`src/rtl/vga_timing_gen_pkg.sv`:
```
// vga_timing_pkg: 640x480@60 timing constants, raster phase enum and renderer colour codes.
package vga_timing_pkg;

    localparam int unsigned H_ACTIVE = 640;
    localparam int unsigned H_FP     = 16;
    localparam int unsigned H_SYNC   = 96;
    localparam int unsigned H_BP     = 48;
    localparam int unsigned V_ACTIVE = 480;
    localparam int unsigned V_FP     = 10;
    localparam int unsigned V_SYNC   = 2;
    localparam int unsigned V_BP     = 33;
    localparam int unsigned PIX_DIV  = 4;

    localparam int unsigned H_TOTAL  = H_ACTIVE + H_FP + H_SYNC + H_BP;
    localparam int unsigned V_TOTAL  = V_ACTIVE + V_FP + V_SYNC + V_BP;

    typedef enum logic [1:0] {
        PH_ACTIVE,
        PH_FRONT,
        PH_SYNC,
        PH_BACK
    } phase_t;

    // RGB332 colour codes shared with the board renderer
    localparam logic [7:0] COLOR_BLACK  = 8'h00;
    localparam logic [7:0] COLOR_WHITE  = 8'hFF;
    localparam logic [7:0] COLOR_RED    = 8'hE0;
    localparam logic [7:0] COLOR_GREEN  = 8'h1C;
    localparam logic [7:0] COLOR_BLUE   = 8'h03;
    localparam logic [7:0] COLOR_YELLOW = 8'hFC;

    // Phase reached once the counter has moved to pos; boundaries are the first index of each phase.
    function automatic phase_t phase_step(phase_t ph, logic [9:0] pos,
                                          int unsigned act, int unsigned fp, int unsigned sync);
        phase_t nx;
        nx = ph;
        unique case (ph)
            PH_ACTIVE: if (pos == 10'(act))             nx = PH_FRONT;
            PH_FRONT:  if (pos == 10'(act + fp))        nx = PH_SYNC;
            PH_SYNC:   if (pos == 10'(act + fp + sync)) nx = PH_BACK;
            PH_BACK:   if (pos == '0)                   nx = PH_ACTIVE;
            default:                                    nx = PH_ACTIVE;
        endcase
        return nx;
    endfunction

endpackage

```
`src/rtl/vga_timing_gen_if.sv`:
```
// vga_timing_gen_if: raster position/sync bundle from the timing generator to renderer and connector.
interface vga_timing_gen_if;
    logic       pix_en;
    logic [9:0] hCount;
    logic [9:0] vCount;
    logic       bright;
    logic       hSync;
    logic       vSync;
    logic       line_end;
    logic       frame_end;

    modport master (
        output pix_en, hCount, vCount, bright, hSync, vSync, line_end, frame_end
    );

    modport slave (
        input pix_en, hCount, vCount, bright, hSync, vSync, line_end, frame_end
    );
endinterface

```
`src/rtl/vga_timing_gen_pix_en_div.sv`:
```
// pix_en_div: modulo-DIV clock-enable; tick is high on the clk whose edge completes each DIV-cycle period.
module pix_en_div #(
    parameter int unsigned DIV = 4
) (
    input  logic clk,
    input  logic rst_n,
    output logic tick
);
    localparam int unsigned CW = (DIV > 1) ? $clog2(DIV) : 1;

    logic [CW-1:0] cnt;

    assign tick = (cnt == CW'(DIV - 1));

    always_ff @(posedge clk or negedge rst_n) begin
        if (!rst_n) begin
            cnt <= '0;
        end else begin
            cnt <= tick ? '0 : cnt + CW'(1);
        end
    end
endmodule

```
`src/rtl/vga_timing_gen.sv`:
```
// vga_timing_gen: VGA raster counters, active-low syncs, bright and line/frame markers, all registered.
// Define VGA_TIMING_PIX_DIV_EN to derive the pixel advance from a faster clk through pix_en_div.
module vga_timing_gen #(
    parameter int unsigned H_ACTIVE = vga_timing_pkg::H_ACTIVE,
    parameter int unsigned H_FP     = vga_timing_pkg::H_FP,
    parameter int unsigned H_SYNC   = vga_timing_pkg::H_SYNC,
    parameter int unsigned H_BP     = vga_timing_pkg::H_BP,
    parameter int unsigned V_ACTIVE = vga_timing_pkg::V_ACTIVE,
    parameter int unsigned V_FP     = vga_timing_pkg::V_FP,
    parameter int unsigned V_SYNC   = vga_timing_pkg::V_SYNC,
    parameter int unsigned V_BP     = vga_timing_pkg::V_BP
`ifdef VGA_TIMING_PIX_DIV_EN
    ,
    parameter int unsigned PIX_DIV  = vga_timing_pkg::PIX_DIV
`endif
) (
    input  logic             clk,
    input  logic             rst_n,
    vga_timing_gen_if.master vga
);
    import vga_timing_pkg::*;

    localparam int unsigned H_TOT = H_ACTIVE + H_FP + H_SYNC + H_BP;
    localparam int unsigned V_TOT = V_ACTIVE + V_FP + V_SYNC + V_BP;

    logic       adv;
    phase_t     h_ph, h_ph_nx, v_ph, v_ph_nx;
    logic [9:0] h_cnt, h_cnt_nx, v_cnt, v_cnt_nx;
    logic       h_wrap, v_wrap;
    logic       pix_en_q, bright_q, hsync_q, vsync_q, line_end_q, frame_end_q;

`ifdef VGA_TIMING_PIX_DIV_EN
    pix_en_div #(.DIV(PIX_DIV)) u_pix_en_div (
        .clk   (clk),
        .rst_n (rst_n),
        .tick  (adv)
    );
`else
    assign adv = 1'b1;
`endif

    always_comb begin
        h_wrap   = (h_cnt == 10'(H_TOT - 1));
        v_wrap   = (v_cnt == 10'(V_TOT - 1));
        h_cnt_nx = h_cnt;
        v_cnt_nx = v_cnt;
        h_ph_nx  = h_ph;
        v_ph_nx  = v_ph;
        if (adv) begin
            h_cnt_nx = h_wrap ? '0 : h_cnt + 10'd1;
            h_ph_nx  = phase_step(h_ph, h_cnt_nx, H_ACTIVE, H_FP, H_SYNC);
            if (h_wrap) begin
                v_cnt_nx = v_wrap ? '0 : v_cnt + 10'd1;
                v_ph_nx  = phase_step(v_ph, v_cnt_nx, V_ACTIVE, V_FP, V_SYNC);
            end
        end
    end

    // Outputs are decoded from the next-state values so they line up with the counters they describe.
    always_ff @(posedge clk or negedge rst_n) begin
        if (!rst_n) begin
            h_ph        <= PH_ACTIVE;
            v_ph        <= PH_ACTIVE;
            h_cnt       <= '0;
            v_cnt       <= '0;
            pix_en_q    <= 1'b0;
            bright_q    <= 1'b0;
            hsync_q     <= 1'b1;
            vsync_q     <= 1'b1;
            line_end_q  <= 1'b0;
            frame_end_q <= 1'b0;
        end else begin
            h_ph        <= h_ph_nx;
            v_ph        <= v_ph_nx;
            h_cnt       <= h_cnt_nx;
            v_cnt       <= v_cnt_nx;
            pix_en_q    <= adv;
            line_end_q  <= adv & h_wrap;
            frame_end_q <= adv & h_wrap & v_wrap;
            if (adv) begin
                bright_q <= (h_ph_nx == PH_ACTIVE) && (v_ph_nx == PH_ACTIVE);
                hsync_q  <= (h_ph_nx != PH_SYNC);
                vsync_q  <= (v_ph_nx != PH_SYNC);
            end
        end
    end

    assign vga.pix_en    = pix_en_q;
    assign vga.hCount    = h_cnt;
    assign vga.vCount    = v_cnt;
    assign vga.bright    = bright_q;
    assign vga.hSync     = hsync_q;
    assign vga.vSync     = vsync_q;
    assign vga.line_end  = line_end_q;
    assign vga.frame_end = frame_end_q;
endmodule

```
`src/flat_wrapper.sv`:
```
// flat-port wrapper written by rule: the top's interface ports become plain ports
module vga_timing_gen_flat import vga_timing_pkg::*;
#(
    parameter int unsigned H_ACTIVE = vga_timing_pkg::H_ACTIVE,
    parameter int unsigned H_FP     = vga_timing_pkg::H_FP,
    parameter int unsigned H_SYNC   = vga_timing_pkg::H_SYNC,
    parameter int unsigned H_BP     = vga_timing_pkg::H_BP,
    parameter int unsigned V_ACTIVE = vga_timing_pkg::V_ACTIVE,
    parameter int unsigned V_FP     = vga_timing_pkg::V_FP,
    parameter int unsigned V_SYNC   = vga_timing_pkg::V_SYNC,
    parameter int unsigned V_BP     = vga_timing_pkg::V_BP

)
  (clk, rst_n, vga_pix_en, vga_hCount, vga_vCount, vga_bright, vga_hSync, vga_vSync, vga_line_end, vga_frame_end);
  vga_timing_gen_if vga_i ();
  input  logic clk;
  input  logic rst_n;
  output wire logic [$bits(vga_i.pix_en)-1:0] vga_pix_en;
  output wire logic [$bits(vga_i.hCount)-1:0] vga_hCount;
  output wire logic [$bits(vga_i.vCount)-1:0] vga_vCount;
  output wire logic [$bits(vga_i.bright)-1:0] vga_bright;
  output wire logic [$bits(vga_i.hSync)-1:0] vga_hSync;
  output wire logic [$bits(vga_i.vSync)-1:0] vga_vSync;
  output wire logic [$bits(vga_i.line_end)-1:0] vga_line_end;
  output wire logic [$bits(vga_i.frame_end)-1:0] vga_frame_end;
  assign vga_pix_en = vga_i.pix_en;
  assign vga_hCount = vga_i.hCount;
  assign vga_vCount = vga_i.vCount;
  assign vga_bright = vga_i.bright;
  assign vga_hSync = vga_i.hSync;
  assign vga_vSync = vga_i.vSync;
  assign vga_line_end = vga_i.line_end;
  assign vga_frame_end = vga_i.frame_end;
  vga_timing_gen #(.H_ACTIVE(H_ACTIVE), .H_FP(H_FP), .H_SYNC(H_SYNC), .H_BP(H_BP), .V_ACTIVE(V_ACTIVE), .V_FP(V_FP), .V_SYNC(V_SYNC), .V_BP(V_BP)) u_core (.clk(clk), .rst_n(rst_n), .vga(vga_i));
endmodule
```
`config.mk`:
```
export PLATFORM = asap7
export DESIGN_NAME = vga_timing_gen_flat
export DESIGN_NICKNAME = d
export VERILOG_FILES = /design/src/rtl/vga_timing_gen_pkg.sv /design/src/rtl/vga_timing_gen_if.sv /design/src/rtl/vga_timing_gen_pix_en_div.sv /design/src/rtl/vga_timing_gen.sv /design/src/flat_wrapper.sv
export SDC_FILE = /design/constraint.sdc
export NUM_CORES = 1
export LEC_CHECK = 0
export BUFFER_PORTS_ARGS = -buffer_cell BUFx2_ASAP7_75t_R
export CORE_MARGIN = 1
export CORE_UTILIZATION = 32
export CORNER = TC
export DETAILED_ROUTE_END_ITERATION = 8
export SYNTH_ARGS = -nofsm -noshare
export SYNTH_HDL_FRONTEND = slang
export SYNTH_SLANG_ARGS = --single-unit
```
`constraint.sdc`:
```
# times in ps, capacitances in fF
create_clock -name clk -period 420 [get_ports clk]
set_input_delay 63 -clock clk [delete_from_list [all_inputs] [get_ports clk]]
set_output_delay 63 -clock clk [all_outputs]
set_load 5 [all_outputs]
```
==> flow_results.org <==
** Clock network
- TritonCTS created 5 clock buffers.
- The tree built by TritonCTS fans out to 30 sinks.
- Worst skew pair latency :: 51 ps
- TritonCTS built the clock tree.
- Setup Buffers After CTS :: 0
- After clock tree synthesis, the clock-pin slew on the worst setup and hold paths is 29 ps.
- Number of buffers inserted by hold repair at cts :: 0
- Number of buffers between clock root and the deepest sink :: 2
- Post-cts resize count :: 0
- In this run the number of H-tree levels came out at 2.
- Cell at the root of the clock tree :: BUFx2_ASAP7_75t_R

** Critical path
- The startpoint identified for the worst register-to-register timing path is u_core.vga.hCount[0].
- CP arrival :: 393 ps
- Grouping stages by cell kind, the critical path spends the most delay in simple AND/OR/NAND/NOR gates.
- The worst setup path is of the reg2reg kind.
- The critical path crosses 7 cells after its start point.
- On the worst path, the slowest cell contributes a delay of 83 ps.
- Kind of start point of the critical path :: flop
- Max Fanout on Critical Path :: 6
- Measured in cells, the most critical reg-to-reg path has a length of 7.
- In this run the worst setup path terminates at u_core.vga.bright.
- Traced cell by cell, the critical path runs through OR5x1 -> OR4x1 -> OR3x1 -> AO21x1 -> AND3x2 -> AOI21x1 -> AND4x2.
- R2r endpoint :: u_core.vga.bright
- The worst register-to-register path has a setup slack of 61 ps.
- STA puts the critical path data required time at 454 ps.
- In this run the worst setup path begins at u_core.vga.hCount[0].
- The slowest stage of the critical path belongs to the cell DFFASRHQNx1_ASAP7_75t_R.
- Critical Path Sink Type :: flop
- The number of buffers and inverters on the critical path is 0.

** Worst hold path
- Worst hold path class :: in2async

** STA
- The worst path in the final design needs a cycle of 359 ps, including I/O delays and setup.
- FMAX :: 2790 MHz
- The number of failing hold endpoints at the final stage came to 0.
- Final slew viol count :: 0
- The clock arrives with 4.01 ps of skew.
- Setup violations remaining at the end of the flow were counted as 0.
- Share of the clock period used by the worst path after layout :: 85.5%
- PnR worst setup slack :: 61.0 ps
- Transition time at the pin with the least slew margin :: 133 ps
- Setup repair after global routing left no endpoint under its margin.
- For the final routed database, the setup TNS stands at 0 ps.
- Tightest slew margin relative to the limit :: 58.3%

** Route
- After detailed routing, the average wire length per cell comes to 1.48 um.
- Vias per cell :: 5.61
- First-pass detailed-route iteration total :: 3
- Iter 0 DRT Violations :: 17
- The detailed router placed 1,662 vias in this run.
- The routed design has 437 um of wire.
- Number of remaining DRC errors :: 0
- The count of nets left with antenna violations once routing finished came out at 0.

** Power and ir drop
- Leakage power :: 24.0 nW
- Cell-internal power :: 83.9 uW
- Highest ir drop seen on vdd :: 1.12 mV
- The clock network is responsible for 52.5% of the overall power.
- In this run switching power makes up 28.4% of total power.
- Portion of total power attributed to sequential cells :: 43.9%
- Gate power share :: 3.6%
- Switching pwr :: 33.3 uW
- Power per Cell Area :: 3910 nW/um^2

** Final layout
- Layout Nets :: 233
- From synthesis to final layout, the design area changed by 23.2%.
- Antenna Cells :: 0
- For this run, the number of standard cells in the final layout without fillers is 296.
- Cells with a size suffix above 1 make up 31.0% of the layout.

** Global route
- The first global-routing pass estimated 725 um of wire.
- Pin count of the biggest net entering global routing :: 31
- Global routing finished with a remaining overflow of 0.
- The via count of the first global-routing pass is 1,563.
- In the global route stage, overall resource usage came out at 5.02%.

** Place
- After legalization and detailed placement, the total HPWL measured 329 um.
- Buffers placed on the I/O ports in this run total 27.
- Number of placed instances with taps included :: 288
- Final weighted congestion in routability-driven placement :: 0.566
- OpenSTA, run right after detailed placement, puts the worst setup slack at 64.8 ps.

** Floorplan
- Core region area :: 75.1 um^2
- The die covers 115 um^2.
- Initial core utilization :: 32.4%
- IO Count :: 28
- Die Width :: 10.7 um
- Chip Height :: 10.7 um
- The floorplan has 32 rows.

** Logic synthesis
- After synthesis, the cell types taking the most area are DFFASRHQNx1_ASAP7_75t_R (47%), INVx1_ASAP7_75t_R (5.9%), XNOR2x2_ASAP7_75t_R (5.9%).
- Summing the areas of all compound-gate instances in the mapped netlist gives 11.4% of the synthesized area.
- Main combinational cell family by area after synthesis :: simple AND/OR/NAND/NOR gates
- Synth Cell Area :: 24.3 um^2
- The average instance in the mapped netlist occupies 0.142 um^2.
- Count of distinct cell types in the synthesized netlist :: 32
- Post-synthesis xor/xnor area fraction :: 7.25%
- Yosys synthesis warning count :: 1
- Adder-cell share of the synthesized area :: 0%
- The synthesized design contains 30 register bits.
- DFFASRHQNx1_ASAP7_75t_R takes more of the synthesized area than any other cell.
- For this run, the register share of the synthesized area comes to 46.7%.
- Cell count after synthesis :: 171
- After Yosys synthesis, and, or, nand and nor cells account for 26.5% of the synthesized area.
- Synth top area share :: 46.7%

** Run
- Reported max-cap violation count :: 0

** Status
- The run finished with clean final reports.
Yosys cell counts:
cell                     instances
NOR3x1_ASAP7_75t_R               1
DFFASRHQNx1_ASAP7_75t_R         30
AND3x1_ASAP7_75t_R               6
OAI21x1_ASAP7_75t_R              5
INVx2_ASAP7_75t_R                3
BUFx2_ASAP7_75t_R                3
AND3x2_ASAP7_75t_R               1
OA31x2_ASAP7_75t_R               1
NOR2x1_ASAP7_75t_R               3
OA21x2_ASAP7_75t_R               2
OAI22x1_ASAP7_75t_R              1
AND2x2_ASAP7_75t_R               9
AND4x1_ASAP7_75t_R               5
OR4x1_ASAP7_75t_R                7
OR2x2_ASAP7_75t_R                7
TIEHIx1_ASAP7_75t_R              1
AOI21x1_ASAP7_75t_R              4
NAND2x1_ASAP7_75t_R              7
AOI221x1_ASAP7_75t_R             1
OR5x1_ASAP7_75t_R                1
NAND3x1_ASAP7_75t_R              1
AND4x2_ASAP7_75t_R               1
AO21x1_ASAP7_75t_R               7
BUFx3_ASAP7_75t_R                1
XOR2x2_ASAP7_75t_R               2
AO211x2_ASAP7_75t_R              1
XNOR2x2_ASAP7_75t_R              9
AO32x1_ASAP7_75t_R               1
AND5x1_ASAP7_75t_R               3
AND5x2_ASAP7_75t_R               1
INVx1_ASAP7_75t_R               33
OR3x1_ASAP7_75t_R               13
cell type report:
cell class              instances  area (um^2)
fillers                       391         45.1
flip-flops and latches         30         11.4
multi-input cells             100         11.0
repair buffers                 27         1.97
well taps                      64         1.87
inverters                      36         1.62
tie cells                      31         1.36
clock buffers                   8        0.816
cells by family (layout without fill, tap and decap cells):
| logic type | count (synthesis) | in the layout |
|---|---|---|
| buffers and inverters | 40 | 71 |
| flip-flops | 30 | 30 |
| AND/OR/NAND/NOR | 66 | 66 |
| other | 1 | 31 |
| XOR/XNOR | 11 | 11 |
| AO/OA/AOI/OAI | 23 | 23 |
stage by stage:
step / area [um^2] / hold slack, ps / utilization, % / total power [mW]
6_report: 30.0 / 29.5 / 39.9 / 0.117
2_1_floorplan: 25.7 / 36.3 / - / 0.0555
5_1_grt: 30.0 / 29.9 / 39.9 / 0.121
4_1_cts: 30.0 / 30.6 / 39.9 / 0.118
3_5_place_dp: 29.2 / 60.3 / 38.9 / 0.0575
3_3_place_gp: 29.2 / 59.7 / 38.9 / 0.0575
flip-flops by register name, indices dropped and copies added, names as in the netlist:
| name | count |
|---|---|
| u_core.h_ph | 2 |
| u_core.vga.vSync | 1 |
| u_core.v_ph | 2 |
| u_core.vga.pix_en | 1 |
| u_core.vga.vCount | 10 |
| u_core.vga.hCount | 10 |
| u_core.vga.frame_end | 1 |
| u_core.vga.hSync | 1 |
| u_core.vga.line_end | 1 |
| u_core.vga.bright | 1 |
how the worst min path moves through the flow:
stage / startpoint / end / slack (ps) / cells past startpoint
after floorplan: rst_n / u_core.vga.hSync / 36 / 0
after global placement: u_core.vga.hCount[0] / u_core.vga.hCount[0] / 60 / 0
after detailed placement: u_core.vga.hCount[0] / u_core.vga.hCount[0] / 60 / 0
after CTS: rst_n / u_core.vga.hCount[3] / 31 / 1
after global routing: rst_n / u_core.vga.hCount[3] / 30 / 1
final: rst_n / u_core.vga.hCount[3] / 29 / 1
power by group through the flow:
| stage | registers [mW] | clock network [mW] | logic [mW] |
|---|---|---|---|
| detailed placement | 0.0533 | 0 | 0.00418 |
| floorplan | 0.0533 | 0 | 0.00221 |
| CTS | 0.0515 | 0.0625 | 0.00419 |
| global placement | 0.0533 | 0 | 0.00419 |
| finish | 0.0515 | 0.0616 | 0.00419 |
| global route | 0.0515 | 0.0651 | 0.00464 |
metal layers:
metal	vias up	wire length, um	global-route usage (%)
M6	0	0	0
M4	17	46	2.49
M2	899	166	10.9
M1	653	-	-
M7	-	0	0
M5	0	14	1.80
M3	93	210	9.59
cell usage in the layout, fill, tap and decap left out, types with 2 or more instances in the layout:
cell type,Yosys,routed
INVx1_ASAP7_75t_R,33,33
BUFx2_ASAP7_75t_R,3,33
TIEHIx1_ASAP7_75t_R,1,31
DFFASRHQNx1_ASAP7_75t_R,30,30
OR3x1_ASAP7_75t_R,13,13
XNOR2x2_ASAP7_75t_R,9,9
AND2x2_ASAP7_75t_R,9,9
AO21x1_ASAP7_75t_R,7,7
NAND2x1_ASAP7_75t_R,7,7
OR4x1_ASAP7_75t_R,7,7
OR2x2_ASAP7_75t_R,7,7
AND3x1_ASAP7_75t_R,6,6
AND4x1_ASAP7_75t_R,5,5
OAI21x1_ASAP7_75t_R,5,5
AOI21x1_ASAP7_75t_R,4,4
INVx2_ASAP7_75t_R,3,3
NOR2x1_ASAP7_75t_R,3,3
AND5x1_ASAP7_75t_R,3,3
XOR2x2_ASAP7_75t_R,2,2
OA21x2_ASAP7_75t_R,2,2
Note: power is estimated with default switching activity, not from simulation.
